**src/rtl/log_hdr_mem_ctrl.sv**
```systemverilog
// rtl/log_hdr_mem_ctrl.sv - log-header store responder with arbitration, response hold and clearing sweep
//
// Purpose: owns the per-slot log header RAM (single port, one access per cycle).
//   Serves commit-engine reads and writes plus prepare-engine writes, and clears
//   every slot after reset before it accepts any request.
// Ports:
//   clk, rst                          clock, asynchronous active-high reset
//   commit_log_hdr_mem_rd_req_*       read request (val/addr), rdy back
//   log_hdr_mem_commit_rd_resp_*      read response (val/data), rdy from commit engine
//   commit_log_hdr_mem_wr_*           commit write (val/addr/data), rdy back
//   prep_log_hdr_mem_wr_*             prepare write (val/addr/data), rdy back
//   log_hdr_mem_init_done             clearing sweep finished (sticky until reset)
module log_hdr_mem_ctrl #(
  parameter int LOG_DEPTH_W = 6,
  parameter int HDR_W       = 64
) (
  input  logic                   clk,
  input  logic                   rst,
  input  logic                   commit_log_hdr_mem_rd_req_val,
  input  logic [LOG_DEPTH_W-1:0] commit_log_hdr_mem_rd_req_addr,
  output logic                   log_hdr_mem_commit_rd_req_rdy,
  output logic                   log_hdr_mem_commit_rd_resp_val,
  output logic [HDR_W-1:0]       log_hdr_mem_commit_rd_resp_data,
  input  logic                   commit_log_hdr_mem_rd_resp_rdy,
  input  logic                   commit_log_hdr_mem_wr_val,
  input  logic [LOG_DEPTH_W-1:0] commit_log_hdr_mem_wr_addr,
  input  logic [HDR_W-1:0]       commit_log_hdr_mem_wr_data,
  output logic                   log_hdr_mem_commit_wr_rdy,
  input  logic                   prep_log_hdr_mem_wr_val,
  input  logic [LOG_DEPTH_W-1:0] prep_log_hdr_mem_wr_addr,
  input  logic [HDR_W-1:0]       prep_log_hdr_mem_wr_data,
  output logic                   log_hdr_mem_prep_wr_rdy,
  output logic                   log_hdr_mem_init_done
);

  localparam int DEPTH = 1 << LOG_DEPTH_W;

  typedef enum logic [1:0] {INIT, IDLE, RD_PEND, RD_HOLD} state_t;

  state_t                 state, state_nxt;
  logic [LOG_DEPTH_W-1:0] clr_idx;
  logic                   rd_starved;
  logic                   init_done_q;
  logic [HDR_W-1:0]       hold_q;
  logic [HDR_W-1:0]       ram_q;
  logic [HDR_W-1:0]       mem [DEPTH];

  logic                   mem_we;
  logic                   mem_re;
  logic [LOG_DEPTH_W-1:0] mem_addr;
  logic [HDR_W-1:0]       mem_wdata;

  // State register
  always_ff @(posedge clk or posedge rst) begin
    if (rst) state <= INIT;
    else     state <= state_nxt;
  end

  // Next-state logic
  always_comb begin
    state_nxt = state;
    case (state)
      INIT:    if (clr_idx == '1) state_nxt = IDLE;
      IDLE:    if (log_hdr_mem_commit_rd_req_rdy) state_nxt = RD_PEND;
      RD_PEND: state_nxt = commit_log_hdr_mem_rd_resp_rdy ? IDLE : RD_HOLD;
      RD_HOLD: if (commit_log_hdr_mem_rd_resp_rdy) state_nxt = IDLE;
      default: state_nxt = INIT;
    endcase
  end

  // Output / arbitration logic. The commit write always wins; between the
  // prepare write and a read the prepare write wins unless the read has
  // already lost once (rd_starved), which bounds read wait to one cycle.
  always_comb begin
    log_hdr_mem_commit_rd_req_rdy   = 1'b0;
    log_hdr_mem_commit_rd_resp_val  = 1'b0;
    log_hdr_mem_commit_rd_resp_data = '0;
    log_hdr_mem_commit_wr_rdy       = 1'b0;
    log_hdr_mem_prep_wr_rdy         = 1'b0;
    mem_we    = 1'b0;
    mem_re    = 1'b0;
    mem_addr  = '0;
    mem_wdata = '0;
    case (state)
      INIT: begin
        mem_we   = 1'b1;
        mem_addr = clr_idx;
      end
      IDLE: begin
        log_hdr_mem_commit_wr_rdy = commit_log_hdr_mem_wr_val;
        log_hdr_mem_prep_wr_rdy   = prep_log_hdr_mem_wr_val && !commit_log_hdr_mem_wr_val &&
                                    !(commit_log_hdr_mem_rd_req_val && rd_starved);
        log_hdr_mem_commit_rd_req_rdy = commit_log_hdr_mem_rd_req_val && !commit_log_hdr_mem_wr_val &&
                                        !log_hdr_mem_prep_wr_rdy;
      end
      RD_PEND, RD_HOLD: begin
        log_hdr_mem_commit_wr_rdy = commit_log_hdr_mem_wr_val;
        log_hdr_mem_prep_wr_rdy   = prep_log_hdr_mem_wr_val && !commit_log_hdr_mem_wr_val;
        log_hdr_mem_commit_rd_resp_val  = 1'b1;
        log_hdr_mem_commit_rd_resp_data = (state == RD_PEND) ? ram_q : hold_q;
      end
      default: ;
    endcase
    if (log_hdr_mem_commit_wr_rdy) begin
      mem_we    = 1'b1;
      mem_addr  = commit_log_hdr_mem_wr_addr;
      mem_wdata = commit_log_hdr_mem_wr_data;
    end else if (log_hdr_mem_prep_wr_rdy) begin
      mem_we    = 1'b1;
      mem_addr  = prep_log_hdr_mem_wr_addr;
      mem_wdata = prep_log_hdr_mem_wr_data;
    end else if (log_hdr_mem_commit_rd_req_rdy) begin
      mem_re   = 1'b1;
      mem_addr = commit_log_hdr_mem_rd_req_addr;
    end
  end

  // Control registers
  always_ff @(posedge clk or posedge rst) begin
    if (rst) begin
      clr_idx     <= '0;
      rd_starved  <= 1'b0;
      init_done_q <= 1'b0;
      hold_q      <= '0;
    end else begin
      if (state == INIT) clr_idx <= clr_idx + 1'b1;
      if (state == INIT && clr_idx == '1) init_done_q <= 1'b1;
      if (log_hdr_mem_commit_rd_req_rdy)
        rd_starved <= 1'b0;
      else if (state == IDLE && commit_log_hdr_mem_rd_req_val && log_hdr_mem_prep_wr_rdy)
        rd_starved <= 1'b1;
      // The RAM output register stays untouched until the next read, but the
      // hold copy makes the held response independent of the RAM entirely.
      if (state == RD_PEND && !commit_log_hdr_mem_rd_resp_rdy) hold_q <= ram_q;
    end
  end

  // Single-ported storage with registered read data
  always_ff @(posedge clk) begin
    if (mem_we) mem[mem_addr] <= mem_wdata;
    if (mem_re) ram_q <= mem[mem_addr];
  end

  assign log_hdr_mem_init_done = init_done_q;

endmodule

```
**config.mk**
```make
export PLATFORM = asap7
export DESIGN_NAME = log_hdr_mem_ctrl
export DESIGN_NICKNAME = d
export VERILOG_FILES = /design/src/rtl/log_hdr_mem_ctrl.sv
export SDC_FILE = /design/constraint.sdc
export NUM_CORES = 2
export LEC_CHECK = 0
export BUFFER_PORTS_ARGS = -buffer_cell BUFx2_ASAP7_75t_R
export CAP_MARGIN = 20
export CORE_ASPECT_RATIO = 0.9
export CORE_UTILIZATION = 50
export CORNER = BC
export CTS_BUF_LIST = BUFx8_ASAP7_75t_R
export DETAILED_ROUTE_END_ITERATION = 10
export GPL_ROUTABILITY_DRIVEN = 1
export PLACE_DENSITY = 0.67
export REMOVE_ABC_BUFFERS = 1
export SYNTH_ARGS = -nofsm -noshare
export SYNTH_HDL_FRONTEND = slang
export SYNTH_SLANG_ARGS = --single-unit
```
**constraint.sdc**
```tcl
# times in ps, capacitances in fF
create_clock -name clk -period 785 [get_ports clk]
set_input_delay 235.5 -clock clk [delete_from_list [all_inputs] [get_ports clk]]
set_output_delay 235.5 -clock clk [all_outputs]
set_load 2 [all_outputs]
```
**asap7_excerpts/config.mk**
```make
# Excerpt of asap7/config.mk
# The design's config.mk overrides what is set with ?=.
export DONT_USE_CELLS          = *x1p*_ASAP7* *xp*_ASAP7*
export DONT_USE_CELLS          += SDF* ICG*
export MIN_ROUTING_LAYER       ?= M2
export MIN_CLK_ROUTING_LAYER   ?= M4
export MAX_ROUTING_LAYER       ?= M7
```
**asap7_excerpts/tech.lef**
```lef
# Excerpt of asap7/lef/asap7_tech_1x_201209.lef
LAYER M1
  TYPE ROUTING ;
  DIRECTION VERTICAL ;
  PITCH 0.036 ;
  WIDTH 0.018 ;
END M1
LAYER M2
  TYPE ROUTING ;
  DIRECTION HORIZONTAL ;
  WIDTH 0.018 ;
  PITCH 0.045 0.036 ;
END M2
LAYER M3
  TYPE ROUTING ;
  DIRECTION VERTICAL ;
  PITCH 0.036 ;
  WIDTH 0.018 ;
END M3
LAYER M4
  TYPE ROUTING ;
  DIRECTION HORIZONTAL ;
  PITCH 0.048 ;
  WIDTH 0.024 ;
END M4
LAYER M5
  TYPE ROUTING ;
  DIRECTION VERTICAL ;
  PITCH 0.048 ;
  WIDTH 0.024 ;
END M5
LAYER M6
  TYPE ROUTING ;
  DIRECTION HORIZONTAL ;
  PITCH 0.064 ;
  WIDTH 0.032 ;
END M6
LAYER M7
  TYPE ROUTING ;
  DIRECTION VERTICAL ;
  PITCH 0.064 ;
  WIDTH 0.032 ;
  TYPE ROUTING ;
  DIRECTION VERTICAL ;
END M7
# Excerpt of asap7/lef/asap7sc7p5t_28_R_1x_220121a.lef
SITE asap7sc7p5t
  CLASS CORE ;
  SIZE 0.054 BY 0.270 ;
END asap7sc7p5t
```
**asap7_excerpts/setRC.tcl**
```tcl
# Excerpt of asap7/setRC.tcl
# kohm/um and fF/um, for estimates until the routed wires are extracted.
set_layer_rc -layer M2 -resistance 4.62311E-02 -capacitance 1.84542E-01
set_layer_rc -layer M3 -resistance 3.63251E-02 -capacitance 1.53955E-01
set_layer_rc -layer M4 -resistance 2.03083E-02 -capacitance 1.89434E-01
set_layer_rc -layer M5 -resistance 1.93005E-02 -capacitance 1.71593E-01
set_layer_rc -layer M6 -resistance 1.18619E-02 -capacitance 1.76146E-01
set_layer_rc -layer M7 -resistance 1.25311E-02 -capacitance 1.47030E-01
set_wire_rc -signal -resistance 3.23151E-02 -capacitance 1.73323E-01
set_wire_rc -clock -resistance 5.13971E-02 -capacitance 1.44549E-01
```
**asap7_excerpts/cells.lib**
```liberty
/* An excerpt, not the whole library; the values are those that the flow read. Cells: for some kinds
   of gate, the type with the most total area after synthesis. It also covers part of the worst
   setup path after layout. Delay tables are given for some arcs of that path, cut to the rows and
   columns near its slews and loads. Units and nominal conditions, the same in each file, are given
   once. Other cells, attributes and tables are omitted. */
/* asap7/lib/NLDM/asap7sc7p5t_INVBUF_RVT_FF_nldm_220122.lib.gz */
library (asap7sc7p5t_INVBUF_RVT_FF_nldm_211120) {
  delay_model : table_lookup;
  capacitive_load_unit (1,ff);
  leakage_power_unit : "1pW";
  time_unit : "1ps";
  voltage_unit : "1V";
  nom_temperature : 0;
  nom_voltage : 0.77;
  operating_conditions (PVT_0P77V_0C) {
    process : 1;
    temperature : 0;
    voltage : 0.77;
  }
  lu_table_template (delay_template_7x7_x1) {
    variable_1 : input_net_transition;
    variable_2 : total_output_net_capacitance;
  }
  cell (BUFx2_ASAP7_75t_R) {
    area : 0.0729;
    leakage_power () {
      value : 86.9786;
    }
    pin (Y) {
      direction : output;
      function : "A";
      max_capacitance : 92.16;
      timing () {
        related_pin : "A";
        timing_sense : positive_unate;
        timing_type : combinational;
        cell_rise (delay_template_7x7_x1) {
          index_1 ("160, 320");
          index_2 ("1.44, 2.88");
          values ( \
            "31.6728, 34.398", \
            "38.4882, 41.6179" \
          );
        }
      }
    }
    pin (A) {
      direction : input;
      capacitance : 0.577042;
      rise_capacitance : 0.577042;
      fall_capacitance : 0.576706;
    }
  }
}
/* asap7/lib/NLDM/asap7sc7p5t_OA_RVT_FF_nldm_211120.lib.gz */
library (asap7sc7p5t_OA_RVT_FF_nldm_211120) {
  cell (OA21x2_ASAP7_75t_R) {
    area : 0.10206;
    leakage_power () {
      value : 118.393;
    }
    pin (Y) {
      direction : output;
      function : "(A1 * B) + (A2 * B)";
      max_capacitance : 92.16;
    }
    pin (A1) {
      direction : input;
      capacitance : 0.618357;
      rise_capacitance : 0.61012;
      fall_capacitance : 0.618357;
    }
    pin (A2) {
      direction : input;
      capacitance : 0.64849;
      rise_capacitance : 0.64849;
      fall_capacitance : 0.648421;
    }
    pin (B) {
      direction : input;
      capacitance : 0.636321;
      rise_capacitance : 0.636321;
      fall_capacitance : 0.629252;
    }
  }
}
/* asap7/lib/NLDM/asap7sc7p5t_SIMPLE_RVT_FF_nldm_211120.lib.gz */
library (asap7sc7p5t_SIMPLE_RVT_FF_nldm_250407) {
  lu_table_template (delay_template_7x7) {
    variable_1 : input_net_transition;
    variable_2 : total_output_net_capacitance;
  }
  cell (AND2x2_ASAP7_75t_R) {
    area : 0.08748;
    pin (Y) {
      direction : output;
      function : "(A * B)";
      max_capacitance : 92.16;
      timing () {
        related_pin : "B";
        timing_sense : positive_unate;
        timing_type : combinational;
        cell_rise (delay_template_7x7) {
          index_1 ("40, 80, 160");
          index_2 ("23.04, 46.08");
          values ( \
            "52.5519, 83.0027", \
            "57.2419, 87.7866", \
            "62.9111, 93.4601" \
          );
        }
      }
    }
    pin (A) {
      direction : input;
      capacitance : 0.565527;
      rise_capacitance : 0.565527;
      fall_capacitance : 0.554236;
    }
    pin (B) {
      direction : input;
      capacitance : 0.577011;
      rise_capacitance : 0.576139;
      fall_capacitance : 0.577011;
    }
  }
  cell (NAND2x1_ASAP7_75t_R) {
    area : 0.08748;
    cell_leakage_power : 73.0228;
    leakage_power () {
      value : 73.0228;
    }
    pin (Y) {
      direction : output;
      function : "(!A) + (!B)";
      max_capacitance : 46.08;
      timing () {
        related_pin : "B";
        timing_sense : negative_unate;
        timing_type : combinational;
        cell_rise (delay_template_7x7) {
          index_1 ("80, 160");
          index_2 ("5.76, 11.52");
          values ( \
            "42.7136, 61.0688", \
            "58.0262, 82.2779" \
          );
        }
      }
    }
    pin (A) {
      direction : input;
      capacitance : 1.07898;
      rise_capacitance : 1.07898;
      fall_capacitance : 1.04531;
    }
    pin (B) {
      direction : input;
      capacitance : 1.08055;
      rise_capacitance : 1.07894;
      fall_capacitance : 1.08055;
    }
  }
}
/* asap7/lib/NLDM/asap7sc7p5t_SEQ_RVT_FF_nldm_220123.lib */
library (asap7sc7p5t_SEQ_RVT_FF_nldm_220123) {
  lu_table_template (delay_template_7x7) {
    variable_1 : input_net_transition;
    variable_2 : total_output_net_capacitance;
  }
  cell (DFFASRHQNx1_ASAP7_75t_R) {
    area : 0.37908;
    pin (QN) {
      direction : output;
      function : "IQN";
      max_capacitance : 46.08;
      timing () {
        related_pin : "CLK";
        timing_sense : non_unate;
        timing_type : rising_edge;
        cell_fall (delay_template_7x7) {
          index_1 ("10, 20, 40");
          index_2 ("23.04, 46.08");
          values ( \
            "101.169, 154.744", \
            "103.966, 157.508", \
            "108.155, 161.747" \
          );
        }
      }
    }
    pin (CLK) {
      direction : input;
      capacitance : 0.503152;
      rise_capacitance : 0.503152;
      fall_capacitance : 0.502958;
    }
    pin (D) {
      direction : input;
      capacitance : 0.623429;
      rise_capacitance : 0.623429;
      fall_capacitance : 0.620511;
    }
    pin (RESETN) {
      direction : input;
      capacitance : 0.802909;
      rise_capacitance : 0.802909;
      fall_capacitance : 0.800303;
    }
    pin (SETN) {
      direction : input;
      capacitance : 1.16446;
      rise_capacitance : 1.16211;
      fall_capacitance : 1.16446;
    }
    ff (IQN,IQNN) {
      clear : "!SETN";
      clocked_on : "CLK";
      next_state : "!D";
      preset : "!RESETN";
    }
  }
  cell (DFFHQNx1_ASAP7_75t_R) {
    area : 0.2916;
    leakage_power () {
      value : 150.698;
    }
    pin (QN) {
      direction : output;
      function : "IQN";
      max_capacitance : 46.08;
    }
    pin (CLK) {
      direction : input;
      capacitance : 0.52201;
      rise_capacitance : 0.517449;
      fall_capacitance : 0.52201;
    }
    pin (D) {
      direction : input;
      capacitance : 0.62135;
      rise_capacitance : 0.62135;
      fall_capacitance : 0.619256;
    }
    ff (IQN,IQNN) {
      clocked_on : "CLK";
      next_state : "!D";
    }
  }
}
```
== The excerpt's cells in the synthesized netlist ==
{| class="wikitable"
|+ Instances and area
! cell !! number !! total area (µm²)
|-
| DFFHQNx1 || 4160 || 1213.056
|-
| OA21x2 || 4381 || 447.125
|-
| NAND2x1 || 2968 || 259.641
|-
| BUFx2 || 2492 || 181.667
|-
| DFFASRHQNx1 || 74 || 28.052
|-
| AND2x2 || 8 || 0.700
|-
| other types (34) || 8060 || 835.740
|-
| all cells || 22143 || 2965.980
|}

== Worst setup path after layout, arc by arc ==
Extracted parasitics: loads include the wires, and delays are computed at the effective capacitance, not at the whole load.

* Kind: register -> output
* Clock arrival at the launching flip-flop: 118.2 ps

{| class="wikitable"
|+ Arc by arc
! cell !! arc !! transitions !! input wire delay (ps) !! input slew (ps) !! output load (fF) !! cell delay (ps)
|-
| DFFASRHQNx1 || CLK to QN || rise to fall || 0.0 || 13.0 || 26.19 || 94.4
|-
| NAND2x1 || B to Y || fall to rise || 3.1 || 155.1 || 7.00 || 62.0
|-
| AND2x2 || B to Y || rise to rise || 0.4 || 77.2 || 32.32 || 56.3
|-
| BUFx3 || A to Y || rise to rise || 17.2 || 122.9 || 43.01 || 46.7
|-
| BUFx2 || A to Y || rise to rise || 49.9 || 175.4 || 2.11 || 33.5
|}

* Arrival: 482.0 ps
* Required time: 549.5 ps
* Slack: 67.5 ps

==> report_table.html <==
<table>
<tr><th>Metric</th><th>Value</th></tr>
<tr><th colspan="2">Layout</th></tr>
<tr><td>Share of the core filled with cells</td><td>51.8%</td></tr>
<tr><td>Nets</td><td>roughly 22000</td></tr>
<tr><td>Area Overhead vs Synth</td><td>3.30%</td></tr>
<tr><td>Fraction of final layout cells with drive strength greater than 1</td><td>a little over a third</td></tr>
<tr><td>Antenna cells</td><td>0</td></tr>
<tr><td>Area used by multi-input combinational logic</td><td>about 0.0015 mm^2</td></tr>
<tr><td>Count of fill cells added during filler insertion</td><td>a little under 30000</td></tr>
<tr><td>Filler-free cell count of the finished design</td><td>between 20000 and 25000</td></tr>
<tr><td>Register Area</td><td>~0.0012 mm^2</td></tr>
<tr><th colspan="2">Yosys</th></tr>
<tr><td>Area of the mapped netlist</td><td>0.00297 mm^2</td></tr>
<tr><td>Share of the synthesized area in the top cell type</td><td>40.9%</td></tr>
<tr><td>Top cells by area in the synthesized netlist</td><td>DFFHQNx1_ASAP7_75t_R 41%, OA21x2_ASAP7_75t_R 15%, NAND2x1_ASAP7_75t_R 8.8%</td></tr>
<tr><td>Number of instances in the synthesized netlist</td><td>about 22000</td></tr>
<tr><td>Yosys synthesis warning count</td><td>1</td></tr>
<tr><td>Register area share after synthesis</td><td>a little over two fifths</td></tr>
<tr><td>Synthesis-stage register bit count</td><td>around 4200</td></tr>
<tr><td>Top cell type by total area after synthesis</td><td>DFFHQNx1_ASAP7_75t_R</td></tr>
<tr><td>Count of cell types in the netlist</td><td>40</td></tr>
<tr><td>Most common cell in the synthesized netlist</td><td>OA21x2_ASAP7_75t_R</td></tr>
<tr><td>Most instantiated cells after synthesis</td><td>4381 x OA21x2_ASAP7_75t_R, 4160 x DFFHQNx1_ASAP7_75t_R, 2968 x NAND2x1_ASAP7_75t_R</td></tr>
<tr><td>Mapped Avg Cell Area</td><td>0.134 um^2</td></tr>
<tr><td>Most common flop cell mapped by yosys</td><td>DFFHQNx1_ASAP7_75t_R</td></tr>
<tr><td>Post-synthesis async set-or-reset flop share</td><td>under 10%</td></tr>
<tr><th colspan="2">Timing</th></tr>
<tr><td>Min Hold Slack</td><td>38.5 ps</td></tr>
<tr><td>Sum of negative setup slack</td><td>0 ps</td></tr>
<tr><td>Worst Skew</td><td>9.29 ps</td></tr>
<tr><td>Number of failing hold endpoints at the final stage</td><td>0</td></tr>
<tr><td>Max Freq</td><td>around 1.4 GHz</td></tr>
<tr><td>RSZ-0062 raised after global routing</td><td>false</td></tr>
<tr><td>Number of max-slew violations in the final report</td><td>69</td></tr>
<tr><td># setup viols final</td><td>0</td></tr>
<tr><td>Final worst path period need</td><td>just over 700 ps</td></tr>
<tr><td>Fraction of the cycle the final worst path needs</td><td>between 90% and 100%</td></tr>
<tr><td>Remaining max-slew budget at the tightest pin</td><td>-10.1%</td></tr>
<tr><td>Transition time at the pin with the least slew margin</td><td>352 ps</td></tr>
<tr><th colspan="2">Power and ir drop</th></tr>
<tr><td>Internal power component</td><td>roughly 12 mW</td></tr>
<tr><td>Ratio of total power to cell area</td><td>4820 mW/mm^2</td></tr>
<tr><td>Combinational power share</td><td>0.2%</td></tr>
<tr><td>Sequential power share</td><td>a little over half</td></tr>
<tr><td>Net switching power of the design</td><td>between 3 and 4 mW</td></tr>
<tr><td>Peak ir drop on the vdd network</td><td>approximately 2.7 mV</td></tr>
<tr><td>Fraction of power consumed by the clock network</td><td>roughly 45%</td></tr>
<tr><td>Share of total power consumed by net switching</td><td>about a fifth</td></tr>
<tr><td>P_leak</td><td>2340 nW</td></tr>
<tr><th colspan="2">Setup path</th></tr>
<tr><td>Family with the most delay on the worst path</td><td>simple AND/OR/NAND/NOR gates</td></tr>
<tr><td>Maximum single-stage delay on the critical path</td><td>roughly 94 ps</td></tr>
<tr><td>Cell Chain, Critical Path</td><td>NAND2x1 &gt; AND2x2 &gt; BUFx3 &gt; BUFx2</td></tr>
<tr><td>Maximum net fanout on the critical path</td><td>35</td></tr>
<tr><td>Data required time at the worst endpoint</td><td>around 550 ps</td></tr>
<tr><td>Cell with the largest stage delay on the worst path</td><td>DFFASRHQNx1_ASAP7_75t_R</td></tr>
<tr><td>Worst path arrival time</td><td>482 ps</td></tr>
<tr><td>Launching element type of the critical path</td><td>register</td></tr>
<tr><td>Category of the most critical setup path</td><td>register to output port</td></tr>
<tr><td>Capturing element type of the critical path</td><td>output port</td></tr>
<tr><td>Worst Path Buf+Inv</td><td>2</td></tr>
<tr><th colspan="2">Clock network</th></tr>
<tr><td>Clock insertion delay at the later pin of the skew report</td><td>118 ps</td></tr>
<tr><td>Buffers inserted during post-CTS setup optimization</td><td>0</td></tr>
<tr><td>Deepest level of the CTS H-tree</td><td>5</td></tr>
<tr><td>Hold bufs inserted after CTS</td><td>0</td></tr>
<tr><td>Root cell of the clock tree</td><td>BUFx8_ASAP7_75t_R</td></tr>
<tr><td>Clock buffers created by TritonCTS</td><td>471</td></tr>
<tr><td>CTS tree</td><td>done</td></tr>
<tr><td>Gates resized, CTS repair</td><td>0</td></tr>
<tr><td>Clock input transition at the sequential cells of the worst setup and hold paths</td><td>13 ps</td></tr>
<tr><td>Max Root-Sink Buffers</td><td>4</td></tr>
<tr><td>Clock sink total</td><td>approximately 4200</td></tr>
<tr><th colspan="2">Floorplanning</th></tr>
<tr><td>Standard-cell row count</td><td>270</td></tr>
<tr><td>Die area</td><td>~0.0062 mm^2</td></tr>
<tr><td>Die boundary height</td><td>roughly 75 um</td></tr>
<tr><td>Initial core utilization</td><td>~50%</td></tr>
<tr><td>Io pins</td><td>~220</td></tr>
<tr><td>Die width</td><td>83.2 um</td></tr>
<tr><td>Core Area</td><td>between 0.005 and 0.006 mm^2</td></tr>
<tr><th colspan="2">Placement</th></tr>
<tr><td>Quantity of I/O buffers inserted on ports</td><td>220</td></tr>
<tr><td>Dpl hpwl</td><td>54.2 mm</td></tr>
<tr><td>Placer's final routability congestion estimate</td><td>approximately 0.6</td></tr>
<tr><td>Number of placed instances, taps included</td><td>between 20000 and 25000</td></tr>
<tr><th colspan="2">Detailed routing</th></tr>
<tr><td>DRT iter0 DRCs</td><td>5455</td></tr>
<tr><td>Wire length per cell</td><td>3.95 um</td></tr>
<tr><td>DR pass1 iterations</td><td>6</td></tr>
<tr><td>Routed M4 length</td><td>12.9 mm</td></tr>
<tr><td>Post-DRT Antenna Nets</td><td>0</td></tr>
<tr><td>Number of vias after detailed routing</td><td>220261</td></tr>
<tr><td>M2 wire length</td><td>~32 mm</td></tr>
<tr><td>Number of remaining DRC errors</td><td>0</td></tr>
<tr><td>Highest layer used for signal routing</td><td>M7</td></tr>
<tr><td>Total Routed Length</td><td>89.8 mm</td></tr>
<tr><td>Via density per instance</td><td>around 9.7</td></tr>
<tr><td>M3 wire len</td><td>42.1 mm</td></tr>
<tr><th colspan="2">GRT</th></tr>
<tr><td>Wire length of the first global-routing pass</td><td>between 100 and 150 mm</td></tr>
<tr><td>Maximum number of pins on one net before global-route repair</td><td>92</td></tr>
<tr><td>Via count of the first global-routing pass</td><td>around 180k</td></tr>
<tr><td>Total congestion overflow</td><td>0</td></tr>
<tr><td>GR Util All Layers</td><td>approximately 16%</td></tr>
<tr><th colspan="2">Flow run</th></tr>
<tr><td>Max-capacitance violation count</td><td>0</td></tr>
<tr><th colspan="2">Min path</th></tr>
<tr><td>Path category of the worst min-delay check</td><td>register to register</td></tr>
<tr><th colspan="2">Run status</th></tr>
<tr><td>Failing checks</td><td>max-slew violations</td></tr>
<tr><td>Result of the run</td><td>finished with violations</td></tr>
</table>
logic make-up after synthesis:
group / Yosys count / synth area share, %
xor gates and xnor gates: 5 / 0.0270
DFF: 4234 / 41.8
and+or+nand+nor: 4385 / 13.1
other: 1 / 0.00147
AOI/OAI and AO/OA: 9473 / 36.5
buffers and inverters: 4045 / 8.55
per-stage QoR:
step           area [um^2]  power [mW]  setup WS (ps)
3_3_place_gp          2940        8.34           76.7
6_report              3060        14.8           67.5
4_1_cts               3060        14.7           51.2
5_1_grt               3060        15.0           51.8
3_5_place_dp          2940        8.34           81.0
2_1_floorplan         2780        8.32         -16274
final timing paths:
| path | startpoint | end | slack [ps] | depth (start not counted) |
|---|---|---|---|---|
| worst max-delay path | state[0]$_DFFE_PP0P_ | log_hdr_mem_commit_wr_rdy | 68 | 4 |
| worst min register to register | log_hdr_mem_init_done$_DFFE_PP0P_ | log_hdr_mem_init_done$_DFFE_PP0P_ | 38 | 1 |
| min in group asynchronous | rst | hold_q[44]$_DFFE_PP0P_ | 132 | 2 |
| worst min-delay path | log_hdr_mem_init_done$_DFFE_PP0P_ | log_hdr_mem_init_done$_DFFE_PP0P_ | 38 | 1 |
| max in group asynchronous | rst | hold_q[62]$_DFFE_PP0P_ | 474 | 3 |
| worst max register to register | state[0]$_DFFE_PP0P_ | ram_q[26]$_DFFE_PP_ | 155 | 10 |
layout by cell type (no fill, tap or decap), types with 4 or more instances in the layout:
cell                     count
NAND2x1_ASAP7_75t_R       2906
INVx4_ASAP7_75t_R            4
BUFx6f_ASAP7_75t_R         337
NAND2x2_ASAP7_75t_R         65
BUFx24_ASAP7_75t_R           4
INVx3_ASAP7_75t_R           13
AO33x2_ASAP7_75t_R         252
BUFx2_ASAP7_75t_R          220
AO221x1_ASAP7_75t_R          6
OA211x2_ASAP7_75t_R        892
INVx6_ASAP7_75t_R            5
OA33x2_ASAP7_75t_R          17
AOI221x1_ASAP7_75t_R         6
NOR2x1_ASAP7_75t_R           5
BUFx3_ASAP7_75t_R          707
AO32x1_ASAP7_75t_R          64
AND3x4_ASAP7_75t_R          10
BUFx8_ASAP7_75t_R          616
AND2x6_ASAP7_75t_R           5
TIEHIx1_ASAP7_75t_R         74
AOI21x1_ASAP7_75t_R          8
OR3x1_ASAP7_75t_R          527
BUFx16f_ASAP7_75t_R          4
INVx1_ASAP7_75t_R         1651
AO21x1_ASAP7_75t_R        1503
OR5x1_ASAP7_75t_R            5
DFFHQNx1_ASAP7_75t_R      4160
DFFASRHQNx1_ASAP7_75t_R     74
AND3x1_ASAP7_75t_R         538
OAI21x1_ASAP7_75t_R       1274
AO222x2_ASAP7_75t_R         64
OA31x2_ASAP7_75t_R         316
AOI211x1_ASAP7_75t_R       683
INVx2_ASAP7_75t_R           33
OR4x1_ASAP7_75t_R          311
AND2x2_ASAP7_75t_R           4
OA21x2_ASAP7_75t_R        4381
power groups by stage:
stage               registers (mW)  logic [mW]  clock network, mW
floorplan                     8.31     0.00876                  0
finish                        8.06      0.0328               6.69
detailed placement            8.31      0.0327                  0
global route                  8.05      0.0343               6.93
CTS                           8.06      0.0328               6.65
global placement              8.31      0.0325                  0
sequential cells by signal, summed over array words and instances, names as in the netlist:
signal,cells
mem,4096
state,2
hold_q,64
log_hdr_mem_init_done,1
clr_idx,6
rd_starved,1
ram_q,64
final cells by class:
type | count | share of cell area, %
Tap cell | 948 | 0.902
Sequential cell | 4234 | 40.5
Inverter | 1466 | 2.09
Timing Repair Buffer | 1272 | 4.24
Clock buffer | 616 | 3.52
Clock inverter | 245 | 0.435
Tie cell | 74 | 0.106
Multi-Input combinational cell | 13863 | 48.2
layer usage:
metal	GRT usage (%)	vias up
M1	-	75416
M4	4.87	1551
M5	2.66	18
M3	32.7	17742
M7	0	-
M6	0.00888	2
M2	40.3	125532
No activity file was read; power rests on OpenSTA's default activity.
